## config.mk

```make
export PLATFORM = asap7
export DESIGN_NAME = note_player
export DESIGN_NICKNAME = d
export VERILOG_FILES = /design/src/rtl/note_player_pkg.sv /design/src/rtl/note_freq_rom.sv /design/src/rtl/note_player.sv
export SDC_FILE = /design/constraint.sdc
export NUM_CORES = 1
export LEC_CHECK = 0
export BUFFER_PORTS_ARGS = -buffer_cell BUFx2_ASAP7_75t_R
export CORE_ASPECT_RATIO = 1.75
export CORE_MARGIN = 2
export CORE_UTILIZATION = 30
export CORNER = TC
export DETAILED_ROUTE_END_ITERATION = 6
export PLACE_DENSITY = 0.58
export SLEW_MARGIN = 30
export SYNTH_ARGS = -nofsm -noshare
export SYNTH_HDL_FRONTEND = slang
export SYNTH_SLANG_ARGS = --single-unit
```

## constraint.sdc

```tcl
# times in ps, capacitances in fF
create_clock -name clk_i -period 470 [get_ports clk_i]
set_input_delay 117.5 -clock clk_i [delete_from_list [all_inputs] [get_ports clk_i]]
set_output_delay 117.5 -clock clk_i [all_outputs]
set_load 2 [all_outputs]
```

## src/rtl/note_player_pkg.sv

```systemverilog
// note_player_pkg: constants and state encoding shared by the note
// handshake between song_reader and note_player.
//   NOTE_W    : width of a note code (0 = rest, 49 = A4)
//   DUR_W     : width of a duration in beats
//   STEP_W    : width of the phase increment sent to the sample generator
//   REST_NOTE : note code that plays silence but is still timed
package note_player_pkg;

    localparam int NOTE_W = 6;
    localparam int DUR_W  = 6;
    localparam int STEP_W = 20;

    localparam logic [NOTE_W-1:0] REST_NOTE = '0;

    typedef enum logic {
        IDLE    = 1'b0,
        PLAYING = 1'b1
    } np_state_e;

endpackage

```

## src/rtl/note_freq_rom.sv

```systemverilog
// note_freq_rom: combinational note -> phase-increment table.
//   note_i : note code (0 = rest)
//   step_o : round(440 * 2^((n-49)/12) * 2^20 / 48000), 0 for a rest
module note_freq_rom
    import note_player_pkg::*;
(
    input  logic [NOTE_W-1:0] note_i,
    output logic [STEP_W-1:0] step_o
);

    always_comb begin
        step_o = '0;
        case (note_i)
            6'd1:  step_o = STEP_W'(601);
            6'd2:  step_o = STEP_W'(636);
            6'd3:  step_o = STEP_W'(674);
            6'd4:  step_o = STEP_W'(714);
            6'd5:  step_o = STEP_W'(757);
            6'd6:  step_o = STEP_W'(802);
            6'd7:  step_o = STEP_W'(850);
            6'd8:  step_o = STEP_W'(900);
            6'd9:  step_o = STEP_W'(954);
            6'd10: step_o = STEP_W'(1010);
            6'd11: step_o = STEP_W'(1070);
            6'd12: step_o = STEP_W'(1134);
            6'd13: step_o = STEP_W'(1201);
            6'd14: step_o = STEP_W'(1273);
            6'd15: step_o = STEP_W'(1349);
            6'd16: step_o = STEP_W'(1429);
            6'd17: step_o = STEP_W'(1514);
            6'd18: step_o = STEP_W'(1604);
            6'd19: step_o = STEP_W'(1699);
            6'd20: step_o = STEP_W'(1800);
            6'd21: step_o = STEP_W'(1907);
            6'd22: step_o = STEP_W'(2021);
            6'd23: step_o = STEP_W'(2141);
            6'd24: step_o = STEP_W'(2268);
            6'd25: step_o = STEP_W'(2403);
            6'd26: step_o = STEP_W'(2546);
            6'd27: step_o = STEP_W'(2697);
            6'd28: step_o = STEP_W'(2858);
            6'd29: step_o = STEP_W'(3028);
            6'd30: step_o = STEP_W'(3208);
            6'd31: step_o = STEP_W'(3398);
            6'd32: step_o = STEP_W'(3600);
            6'd33: step_o = STEP_W'(3815);
            6'd34: step_o = STEP_W'(4041);
            6'd35: step_o = STEP_W'(4282);
            6'd36: step_o = STEP_W'(4536);
            6'd37: step_o = STEP_W'(4806);
            6'd38: step_o = STEP_W'(5092);
            6'd39: step_o = STEP_W'(5395);
            6'd40: step_o = STEP_W'(5715);
            6'd41: step_o = STEP_W'(6055);
            6'd42: step_o = STEP_W'(6415);
            6'd43: step_o = STEP_W'(6797);
            6'd44: step_o = STEP_W'(7201);
            6'd45: step_o = STEP_W'(7629);
            6'd46: step_o = STEP_W'(8083);
            6'd47: step_o = STEP_W'(8563);
            6'd48: step_o = STEP_W'(9072);
            6'd49: step_o = STEP_W'(9612);
            6'd50: step_o = STEP_W'(10184);
            6'd51: step_o = STEP_W'(10789);
            6'd52: step_o = STEP_W'(11431);
            6'd53: step_o = STEP_W'(12110);
            6'd54: step_o = STEP_W'(12830);
            6'd55: step_o = STEP_W'(13593);
            6'd56: step_o = STEP_W'(14402);
            6'd57: step_o = STEP_W'(15258);
            6'd58: step_o = STEP_W'(16165);
            6'd59: step_o = STEP_W'(17127);
            6'd60: step_o = STEP_W'(18145);
            6'd61: step_o = STEP_W'(19224);
            6'd62: step_o = STEP_W'(20367);
            6'd63: step_o = STEP_W'(21578);
            default: step_o = '0;
        endcase
    end

endmodule

```

## src/rtl/note_player.sv

```systemverilog
// note_player: times one note at a time in beat ticks and drives its
// phase increment to the sample generator.
//   clk_i         : system clock
//   reset_i       : asynchronous active-low reset
//   play_enable_i : 1 = playing, 0 = paused (count frozen, output silenced)
//   new_note_i    : one-cycle load strobe for note_i / duration_i
//   note_i        : pitch code of the incoming note
//   duration_i    : length of the incoming note in beats
//   beat_i        : one-cycle beat tick
//   step_size_o   : phase increment, 0 = silence
//   note_done_o   : one-cycle pulse when the current note expires
//   busy_o        : 1 while a note is being timed
//
// state   | meaning
// IDLE    | no note held; waiting for new_note
// PLAYING | note held; dur_cnt counts down on beats
module note_player
    import note_player_pkg::*;
(
    input  logic              clk_i,
    input  logic              reset_i,
    input  logic              play_enable_i,
    input  logic              new_note_i,
    input  logic [NOTE_W-1:0] note_i,
    input  logic [DUR_W-1:0]  duration_i,
    input  logic              beat_i,
    output logic [STEP_W-1:0] step_size_o,
    output logic              note_done_o,
    output logic              busy_o
);

    np_state_e         state_q, state_d;
    logic [DUR_W-1:0]  dur_cnt_q, dur_cnt_d;
    logic [NOTE_W-1:0] cur_note_q, cur_note_d;
    logic              note_done_q, note_done_d;
    logic [STEP_W-1:0] rom_step;

    note_freq_rom u_rom (
        .note_i (cur_note_q),
        .step_o (rom_step)
    );

    always_ff @(posedge clk_i or negedge reset_i) begin
        if (!reset_i) begin
            state_q     <= IDLE;
            dur_cnt_q   <= '0;
            cur_note_q  <= REST_NOTE;
            note_done_q <= 1'b0;
        end else begin
            state_q     <= state_d;
            dur_cnt_q   <= dur_cnt_d;
            cur_note_q  <= cur_note_d;
            note_done_q <= note_done_d;
        end
    end

    always_comb begin
        state_d     = state_q;
        dur_cnt_d   = dur_cnt_q;
        cur_note_d  = cur_note_q;
        note_done_d = 1'b0;
        if (new_note_i) begin
            // A load wins over a same-cycle beat; a zero-length note
            // reports done straight away while PLAYING for one cycle.
            state_d     = PLAYING;
            cur_note_d  = note_i;
            dur_cnt_d   = duration_i;
            note_done_d = (duration_i == '0);
        end else if (state_q == PLAYING) begin
            if (dur_cnt_q == '0) begin
                // Only reachable after a zero-length load; done already pulsed.
                state_d = IDLE;
            end else if (play_enable_i && beat_i) begin
                dur_cnt_d = dur_cnt_q - DUR_W'(1);
                if (dur_cnt_q == DUR_W'(1)) begin
                    note_done_d = 1'b1;
                    state_d     = IDLE;
                end
            end
        end
    end

    // The note keeps sounding through its note_done cycle.
    always_comb begin
        busy_o      = (state_q == PLAYING);
        note_done_o = note_done_q;
        step_size_o = '0;
        if (play_enable_i && ((state_q == PLAYING) || note_done_q)) begin
            step_size_o = rom_step;
        end
    end

endmodule
```

# Yosys cells after proc, flatten, opt, wreduce, memory -nomap -nowiden

Memories as Yosys holds them, arrays and structs flattened.
Index checks and enable logic that the tools add are counted.

Latch bits: 0
Output and inout port bits: 22
Memories: 1
ROM bits: 960
RAM bits: 0
Bits in registers: 14

Div/mod/pow operators: 0
Multipliers: 0
Reductions and logical operators: 8
Shift operators: 0
$lt $le $gt $ge: 0
Bitwise logic cells: 0
Equality and inequality tests: 2
$add $sub $neg: 1
Multiplexer cells: 15

Memories:

| name             | depth | width | rd ports | clocked after Yosys merged registers in | wr ports | RTL line            | text |
|---|---|---|---|---|---|---|---|
| (name not given) | 64    | 15    | 1        | 0                                       | 0        | note_freq_rom.sv:13 | `case (note_i)` |

Operators with widths:

| operator                                          | number |
|---|---|
| two-way mux 6 bit                                 | 4 |
| two-way mux 20 bit                                | 1 |
| zero test 6 bit                                   | 2 |
| two-way mux 1 bit                                 | 10 |
| == test 6 x 1 -> 1 bit (second input constant)    | 1 |
| subtractor 6 x 1 -> 6 bit (second input constant) | 1 |
| nonzero test 2 bit                                | 2 |
| AND reduction 3 bit                               | 1 |
| logical AND 1 bit                                 | 2 |
| inequality test 2 bit (second input constant)     | 1 |
| logical OR 1 bit                                  | 1 |

# Longest topological paths before layout

Gate-level depths: netlist of run 1.

Depth in word-level cells: 6
Mapped depth: 7

# Cells and area by module

From an unflattened synthesis of run 1, not the netlist that was laid out.

Cells, all modules: 330
Area, all modules: 36.537 um2

Modules (own cells, without submodules):

| module        | area an instance (um2) | cells each | times used |
|---|---|---|---|
| note_freq_rom | 23.095                 | 226        | 1 |
| note_player   | 13.443                 | 104        | 1 |

# Worst setup path before layout of run 1

No wires, ideal clock.

Path type: register -> output
Start point: register cur_note_q[0]
End point: output port step_size_o[11]
Cell stages (with the launch flop): 7
Required time: 352.5 ps
Data arrival time: 239.9 ps
Setup slack: 112.6 ps
Cell sequence: DFFASRHQNx1 -> BUFx12f -> BUFx12f -> OR3x1 -> OA211x2 -> OA21x2 -> OA211x2

Longest elaborated chain between the ends: 2

Ends and longest elaborated chain:

| what                   | RTL line          | text |
|---|---|---|
| from (decl)            | note_player.sv:34 | `logic [NOTE_W-1:0] cur_note_q, cur_note_d;` |
| from (signal assigned) | note_player.sv:52 | `cur_note_q <= cur_note_d;` |
| memory (64 x 15 bit)   | -                 |  |
| two-way mux 20 bit     | note_player.sv:88 | `if (play_enable_i && ((state_q == PLAYING) \|\| note_done_q)) begin` |
| to (decl)              | note_player.sv:27 | `output logic [STEP_W-1:0] step_size_o,` |

No other way between the ends.

# Worst setup path in the final report of run 1

Start point: register cur_note_q[4]
End point: output port step_size_o[9]

Same word-level chain as after synthesis.

==> qor.csv, run 1 <==
metric,value,unit
final.min_clock_period,463,ps
crit_path_start,cur_note_q[4],
fin_util,0.348,
synth_cells,301,
max_stage_delay,64,ps
avgRoutedWirePerCell,2.13,µm
grt_usage,0.0486,
cap_violations,0,
synthesis.area,34.2,µm²
ant_nets,0,
drc,0,
hold_path.class,reg2reg,
drive_gt1_frac,0.351,
finalCritPeriodShare,0.985,
status,"finished, final reports clean",
ys_warn_count,1,
arrival,346,ps
place.gp.congestion,0.604,
stdcell_count,430,
synth_largest_area_cell,DFFASRHQNx1,
clk_pin_slew,19,ps
cts-root-buf,BUFx4,
fmax,2160,MHz
overflow,0,
cp_data_required_time,353,ps
hpwl,676,µm
cts_buffers,3,
clkSinkCount,14,
path_class,reg2out,
tightest_slew,120,ps
die-area,219,µm²
rsz0062_at_grt,no,
synth-seq-area-share,0.155,
tns,0,ps
cts_hold_buf,0,
slew_violations,0,
hold_start,busy_o,
crit_chain,"BUFx6f, XNOR2x2, OR3x1, OA211x2, AO32x1, BUFx2",
num_rows,51,
vias_per_cell,7.02,
clkLatencyLatePin,50,ps
dr.pass1.iters,4,
core-area,110,µm²
finalSetupViolCount,0,
cts_buffer_depth,2,
cts_resized,0,
start_kind,flop,
cts_setup_buffers,0,
yosys-top-cells-area,"DFFASRHQNx1 16%, AO21x1 12%, NAND2x1 7.4%, OA211x2 6.1%, AND2x2 5.1%",
dp.cells,426,
slowest_stage,DFFASRHQNx1,
yosys_register_bits,14,
drt_iter0_markers,166,
grt_max_degree,47,
timing.rr.start,dur_cnt_q[0],
holdWs,64.5,ps
fp.dieH,18.1,µm
leakage,26.4,nW
grt_pass1_wl,1420,µm
worst_clock_skew,2.16,ps
nets,346,
areaGrowthSynthToFinish,12.0,%
die_x,12.1,µm
port_buffers,33,
start_util,0.311,
cts_tree,built,
peakVddDrop,0.932,mV
total_power,0.181,mW
relSlewSlack,0.626,
yosysUniqueCellTypes,39,
syn_area_per_cell,0.114,µm²
ctsHtreeMaxLevel,1,
power.density,4720,mW/mm²
dr_total_vias,3017,
n_antenna_cell,0,
cp_max_fo,38,
end_kind,primary output,
synth_top_area_share,0.155,
hold_viol_final,0,
top_level_ports,39,
drt_wl_total,917,µm
grt_pass1_vias,2666,
-- where the power goes --
group          leakage, nW  switching [mW]  internal (mW)
combinational         23.4          0.0618         0.0532
clock                0.597          0.0116         0.0186
sequential            2.44         0.00421         0.0313
-- registers in the layout, indices dropped and copies added (netlist names) --
name and cells:
busy_o 1, dur_cnt_q 6, note_done_o 1, cur_note_q 6
-- cells in the final DEF, fill, tap and decap left out, drive strengths merged, types with 6 or more instances in the layout --
cell type   n
DFFASRHQN  14
OR3        19
AO32        6
AND2       21
AO221       9
AOI21       6
INV        13
OAI21       7
XNOR2       6
AO21       47
NAND2      31
TIEHI      14
BUF        46
NOR2        7
OA21       12
AND3       17
OA211      18
-- final timing paths --
kind,to,slack [ps],cells after the start
setup / recovery,step_size_o[9],7,6
hold / removal,busy_o,65,1
setup reg to reg,dur_cnt_q[5],210,5
hold reg to reg,busy_o,65,1
max in group asynchronous,cur_note_q[4],383,1
min in group asynchronous,dur_cnt_q[0],69,1
-- cells by family (layout without fill, tap and decap cells) --
logic type,count (synthesis),after routing,share of synthesized area
buf+inv,49,59,0.123
xor+xnor,10,10,0.0469
simple gates,107,107,0.286
flops,14,14,0.155
other cells,2,19,0.00256
compound gates,118,118,0.383
fa+ha+maj,1,1,0.00384
-- synth_stat cells --
library cell	instances
BUFx3	6
NAND2x1	29
AND2x4	1
OA21x2	12
OR4x1	3
BUFx4f	2
DFFASRHQNx1	14
AOI221x1	1
AO32x1	6
INVx4	1
OA211x2	18
TIEHIx1	1
NOR2x1	6
BUFx12f	3
BUFx6f	3
OAI22x1	1
AOI211x1	5
AND5x1	1
OAI21x1	7
OR2x2	2
AND3x1	17
AND4x1	5
XNOR2x2	6
BUFx2	22
XOR2x2	4
TIELOx1	1
AO21x1	47
AOI21x1	6
AO31x2	1
NAND2x2	2
MAJx2	1
AND2x2	20
OR5x1	1
INVx1	12
AO221x1	9
AOI22x1	2
OR3x1	19
AO22x1	3
NOR2x2	1
-- cell type report --
class / instances / area [µm²]
well taps: 102 / 2.97
fillers: 601 / 71.7
tie cells: 19 / 0.831
multi-input cells: 236 / 24.6
clock buffers: 4 / 0.481
flip-flops and latches: 14 / 5.31
repair buffers: 42 / 3.48
inverters: 13 / 0.612
-- routing by layer --
| metal | global-route usage | part of all wire | vias to the layer above | wire [µm] |
|---|---|---|---|---|
| M1 | - | - | 1125 | - |
| M2 | 0.102 | 0.35 | 1614 | 323 |
| M3 | 0.106 | 0.52 | 244 | 478 |
| M4 | 0.0113 | 0.091 | 30 | 83 |
| M5 | 0.0134 | 0.031 | 2 | 28 |
| M6 | 0 | 0 | 2 | 0 |
| M7 | 0.00156 | 0.0033 | - | 3 |
-- critical path, delay by kind of cell, from the launching register on --
| family | cells | cell delay [ps] |
|---|---|---|
| xor+xnor | 1 | 51 |
| flops | 1 | 64 |
| buf+inv | 2 | 60 |
| simple gates | 1 | 30 |
| compound gates | 2 | 71 |
-- through the flow --
step	worst slack (ps)	cell area [µm²]
2_1_floorplan	113	34.9
3_3_place_gp	68.3	37.8
3_5_place_dp	67.9	37.8
4_1_cts	16.8	38.3
5_1_grt	3.15	38.3
6_report	6.83	38.3
Power figures use the tool's default switching activity.
==> inputs of run 2 (changes only) <==
--- a/config.mk
+++ b/config.mk
@@ -5,8 +5,8 @@
 export SDC_FILE = /design/constraint.sdc
 export NUM_CORES = 1
 export LEC_CHECK = 0
+export ABC_AREA = 1
 export BUFFER_PORTS_ARGS = -buffer_cell BUFx2_ASAP7_75t_R
-export CORE_ASPECT_RATIO = 1.75
 export CORE_MARGIN = 2
 export CORE_UTILIZATION = 30
 export CORNER = TC
==> run 2 against run 1 <==
Maximum frequency increased by 0.96%. Critical endpoint is now step_size_o[7]. Area after synthesis rose by 0.89%. Largest power group unchanged. Power rose by 6.5%. Count of clock-buffer cells in the layout shrank 1. Wire length decreased by 13%. Combinational power up 14%. Clock power shrank 27%. Via count down 7.4%.
==> qor.csv, run 2 <==
metric,value,unit,change
finalCritPeriodShare,0.976,,-0.00933
synth_xor_area_frac,0.0237,,-0.0232
placed_area,38.6,µm²,+2.2%
cts_buffer_depth,2,,unchanged
yosys_register_bits,14,,unchanged
avgRoutedWirePerCell,1.87,µm,-13%
synth-main-ff-cell,DFFASRHQNx1,,
vias_per_cell,6.50,,-7.4%
drive_gt1_frac,0.253,,-0.0978
start_kind,flop,,
port_buffers,33,,unchanged
yosys-top-cells-count,"46 x NAND2x1, 46 x OAI21x1, 37 x AOI21x1",,
leakage,26.3,nW,-0.27%
grt_pass1_wl,1300,µm,-8.7%
die-area,217,µm²,-0.89%
top_level_ports,39,,unchanged
nets,371,,+7.2%
relSlewSlack,0.689,,+0.0628
n_antenna_cell,0,,unchanged
num_rows,39,,-24%
hold_path.class,reg2reg,,
final_cell_mix,"46 x OAI21x1, 46 x NAND2x1, 37 x AOI21x1",,
cts_setup_buffers,0,,unchanged
tightest_slew,99.6,ps,-20.1 ps
cts_buffers,3,,unchanged
yosysUniqueCellTypes,34,,-13%
hpwl,643,µm,-5.0%
rsz0062_at_grt,no,,
synth_top_area_share,0.155,,+0.000313
synthAdderAreaFrac,0,,-0.00384
fin_ws,11.2,ps,+4.39 ps
cp_data_required_time,353,ps,about the same
synth_comb_area_leader,compound AO/OA/AOI/OAI gates,,
dr_total_vias,2795,,-7.4%
finalSetupViolCount,0,,unchanged
tns,0,ps,unchanged
clk_pin_slew,17,ps,-2 ps
cp_max_fo,16,,-58%
overflow,0,,unchanged
fin_area,39.0,µm²,+1.7%
final.min_clock_period,459,ps,-4.39 ps
ctsHtreeMaxLevel,1,,unchanged
dp.cells,427,,+0.23%
clkSinkCount,14,,unchanged
cts-root-buf,BUFx4,,
cts_hold_buf,0,,unchanged
core-area,112,µm²,+1.8%
synth_cells,315,,+4.7%
synth_largest_area_cell,OAI21x1,,
stdcell_count,430,,unchanged
end_kind,primary output,,
power.density,4940,mW/mm²,+4.7%
fmax,2180,MHz,+0.96%
clkLatencyLatePin,49,ps,about the same
areaGrowthSynthToFinish,12.9,%,
total_power,0.192,mW,+6.5%
yosys-top-cells-area,"OAI21x1 16%, DFFASRHQNx1 15%, AOI21x1 13%, NAND2x1 12%, AO21x1 7.6%",,
synthesis.area,34.5,µm²,+0.89%
die_x,14.7,µm,+22%
ant_nets,0,,unchanged
drc,0,,unchanged
drt_wl_total,802,µm,-13%
fin_util,0.348,,about the same
synth_compound_area_frac,0.411,,+0.0279
grt_pass1_vias,2496,,-6.4%
cts_tree,built,,
n_fill_cell,568,,-5.5%
hold_viol_final,0,,unchanged
slew_violations,0,,unchanged
yosys.area_share.simple,0.309,,+0.0232
drt_iter0_markers,72,,-57%
fp.dieH,14.7,µm,-19%
syn_area_per_cell,0.110,µm²,-3.6%
path_class,reg2out,,
grt_max_degree,39,,-17%
arrival,341,ps,-4 ps
worst_clock_skew,1.99,ps,-0.165 ps
status,"finished, final reports clean",,
place.gp.congestion,0.580,,-4.0%
post-place-ws,58.9,ps,-8.99 ps
synth-async-reset-ratio,1.00,,unchanged
synth-seq-area-share,0.154,,-0.00138
reg_top3,"cur_note_q: 6 flops, dur_cnt_q: 6 flops",,
grt_usage,0.0448,,-0.00385
start_util,0.308,,-0.00273
dr.pass1.iters,4,,unchanged
holdWs,68.3,ps,+3.82 ps
peakVddDrop,1.35,mV,+44%
cap_violations,0,,unchanged
ys_warn_count,1,,unchanged
-- run 2: changes by cell type after synthesis, moves of 5 or more --
cell	before	now
AO221x1	9	0
OA211x2	18	2
AND2x2	20	10
NOR2x1	6	29
NAND2x1	29	46
XNOR2x2	6	1
OAI21x1	7	46
AND3x1	17	12
OR3x1	19	3
INVx1	12	18
AOI21x1	6	37
AO21x1	47	30
AO32x1	6	0
BUFx2	22	15
-- run 2: kinds of logic after synthesis --
logic type,count (synthesis)
flops,14
other cells,2
xor+xnor,5
simple gates,114
compound gates,130
buf+inv,50
-- run 2: what timing repair did --
| item | CTS | global route |
|---|---|---|
| endpoints found under the hold margin | 0 | 0 |
| endpoints found under the setup margin | 0 | 4 |
| gates resized for setup | 0 | 1 |
-- run 2: cell type report --
type                            count  area (µm²)  share of cell area
Inverter                           25        1.27              0.0326
Clock buffer                        3       0.306             0.00786
Tie cell                           19       0.831              0.0213
Sequential cell                    14        5.31               0.136
Timing Repair Buffer               42        3.31              0.0850
Multi-Input combinational cell    249        25.7               0.659
Tap cell                           78        2.27              0.0584
-- run 2: path summary, 6_finish.rpt --
| path | startpoint | end | slack (ps) | cells past startpoint |
|---|---|---|---|---|
| min | busy_o | note_done_o | 68 | 1 |
| min in group asynchronous | reset_i | dur_cnt_q[2] | 70 | 1 |
| max reg2reg | dur_cnt_q[0] | dur_cnt_q[4] | 203 | 6 |
| max | cur_note_q[1] | step_size_o[7] | 11 | 9 |
| max in group asynchronous | reset_i | note_done_o | 382 | 1 |
| min reg2reg | busy_o | note_done_o | 68 | 1 |
-- run 2: per-layer routing --
| layer | wire (µm) | track usage |
|---|---|---|
| M6 | 0 | 0 |
| M7 | 0 | 0 |
| M5 | 17 | 0.00733 |
| M3 | 365 | 0.0826 |
| M2 | 329 | 0.111 |
| M4 | 90 | 0.0176 |
-- run 2: where the power goes --
group / switching, mW / total, mW / internal [mW]
clock: 0.0104 / 0.0220 / 0.0115
combinational: 0.0813 / 0.131 / 0.0501
sequential: 0.00574 / 0.0391 / 0.0333
total: 0.0975 / 0.192 / 0.0950
-- run 2: worst max-delay path, stage by stage, from the launching register on --
cell and delay [ps]:
DFFASRHQNx1 64, BUFx3 44, NAND2x1 39, INVx1 32, NAND2x1 27, AOI21x1 16, NOR2x1 18, OAI21x1 13
NAND2x1 14, BUFx2 22
==> inputs of run 3 (changes only) <==
==> constraint.sdc (replaced) <==
# times in ps, capacitances in fF
create_clock -name clk_i -period 500 [get_ports clk_i]
set_input_delay 125 -clock clk_i [delete_from_list [all_inputs] [get_ports clk_i]]
set_output_delay 125 -clock clk_i [all_outputs]
set_load 2 [all_outputs]
==> run 3 against run 2 <==
Combinational power shrank 5%. Die area unchanged. Utilization up 0.091 points. Clock skew increased by 1.4 ps. Final area up 0.26%. Count of clock-buffer cells in the layout rose by 1. Via count up 0.18%. Non-clock buffer count unchanged. Sequential share of layout area about the same. Worst setup slack better by 17 ps. Register-to-register slack improved by 30 ps. Sequential cell count did not move. Critical endpoint is now step_size_o[6].
==> qor.csv, run 3 (synthesis results as in run 2) <==
metric,value,unit,change
status,"finished, final reports clean",,
start_kind,flop,,
use_m3,0.0898,,+0.00728
peakVddDrop,1.03,mV,-24%
hold_path.class,reg2reg,,
n_antenna_cell,0,,unchanged
dp.cells,427,,unchanged
stdcell_count,431,,+0.23%
cp_data_required_time,375,ps,+23 ps
num_rows,39,,unchanged
relSlewSlack,0.550,,-0.139
grt_usage,0.0461,,+0.00128
reg_top3,"cur_note_q: 6 flops, dur_cnt_q: 6 flops",,
path_class,reg2out,,
power.density,4830,mW/mm²,-2.3%
tns,0,ps,unchanged
multi_input_area,25.7,µm²,unchanged
fmax,2120,MHz,
rsz0062_at_grt,no,,
whs_endpoint,note_done_o,,
leakage,26.5,nW,+0.40%
drive_gt1_frac,0.252,,-0.000716
arrival,347,ps,+6 ps
fp.dieH,14.7,µm,unchanged
start_util,0.308,,unchanged
cts-root-buf,BUFx4,,
hold_start,busy_o,,
drt_iter0_markers,94,,+31%
die_x,14.7,µm,unchanged
end_kind,primary output,,
areaGrowthSynthToFinish,13.2,%,
cts_setup_buffers,0,,unchanged
drc,0,,unchanged
avgRoutedWirePerCell,1.90,µm,+1.8%
vias_per_cell,6.50,,about the same
finalCritPeriodShare,0.944,,
cts_hold_buf,0,,unchanged
timing.rr.start,dur_cnt_q[0],,
final_cell_mix,"46 x OAI21x1, 46 x NAND2x1, 37 x AOI21x1",,
cts_resized,0,,unchanged
core-area,112,µm²,unchanged
grt_max_degree,39,,unchanged
port_buffers,33,,unchanged
drt_wl_total,818,µm,+2.0%
ctsHtreeMaxLevel,1,,unchanged
die-area,217,µm²,unchanged
slew_violations,0,,unchanged
dr.pass1.iters,3,,-1
r2r_slack,233,ps,+30 ps
grt_pass1_vias,2534,,+1.5%
hpwl,662,µm,+2.9%
tightest_slew,144,ps,+44.4 ps
overflow,0,,unchanged
clkSinkCount,14,,unchanged
grt_util_m4,0.0184,,+0.000734
cp_max_fo,11,,-5
cts_buffers,3,,unchanged
clk_pin_slew,17,ps,about the same
clkLatencyLatePin,50,ps,about the same
ant_nets,0,,unchanged
finalSetupViolCount,0,,unchanged
place.gp.congestion,0.595,,+2.7%
hold_viol_final,0,,unchanged
cts_buffer_depth,2,,unchanged
r2r_end,dur_cnt_q[4],,
top_level_ports,39,,unchanged
cts_tree,built,,
nets,371,,unchanged
grt_pass1_wl,1320,µm,+1.9%
cap_violations,0,,unchanged
r2r.worst_path.cells,6,,unchanged
m2_usage,0.110,,-0.000436
holdPathStages,1,,unchanged
regArea,5.31,µm²,unchanged
dr_total_vias,2800,,+0.18%
worst_clock_skew,3.35,ps,+1.36 ps
final.min_clock_period,472,ps,
n_fill_cell,588,,+3.5%
busiest_layer,M2,,
-- run 3: worst max path at each step --
stage	startpoint	endpoint	slack (ps)	cells after the start
floorplan	play_enable_i	step_size_o[11]	127	5
global placement	play_enable_i	step_size_o[13]	76	6
detailed placement	play_enable_i	step_size_o[13]	76	6
CTS	cur_note_q[0]	step_size_o[6]	28	8
global route	cur_note_q[3]	step_size_o[1]	12	8
finish	cur_note_q[0]	step_size_o[6]	28	8
-- run 3: stage by stage --
step | hold WS (ps) | worst slack [ps] | util | area (µm²) | power, mW
2_1_floorplan | 62.2 | 127 | - | 35.3 | 0.144
3_3_place_gp | 68.6 | 75.5 | 0.344 | 38.6 | 0.161
3_5_place_dp | 67.7 | 76.2 | 0.344 | 38.6 | 0.161
4_1_cts | 68.3 | 28.1 | 0.349 | 39.1 | 0.189
5_1_grt | 71.6 | 11.6 | 0.349 | 39.1 | 0.197
6_report | 68.4 | 28.1 | 0.349 | 39.1 | 0.189
-- run 3: final cells by class --
cell class	instances	share of cell area
tap	78	0.0582
sequential	14	0.136
multi-input combinational	249	0.657
timing repair buffer	42	0.0832
tie	19	0.0213
clock buffer	4	0.0123
inverter	25	0.0321
-- run 3: metal layers --
layer,wire [µm],share of wire
M7,0,0
M6,0,0
M5,11,0.013
M4,89,0.11
M3,384,0.47
M2,333,0.41
-- run 3: critical path, stage by stage, from the launching register on --
cell and delay, ps:
DFFASRHQNx1 66, INVx1 55, NAND2x1 50, AND2x2 41
NAND3x1 16, AOI21x1 16, NAND2x1 17, OAI21x1 12
BUFx2 22
-- run 3: report_power, final --
part	switching, mW	leakage [nW]	internal, mW
Sequential	0.00516	2.45	0.0313
Combinational	0.0767	23.4	0.0470
Clock	0.0109	0.597	0.0175
Total	0.0928	26.5	0.0958
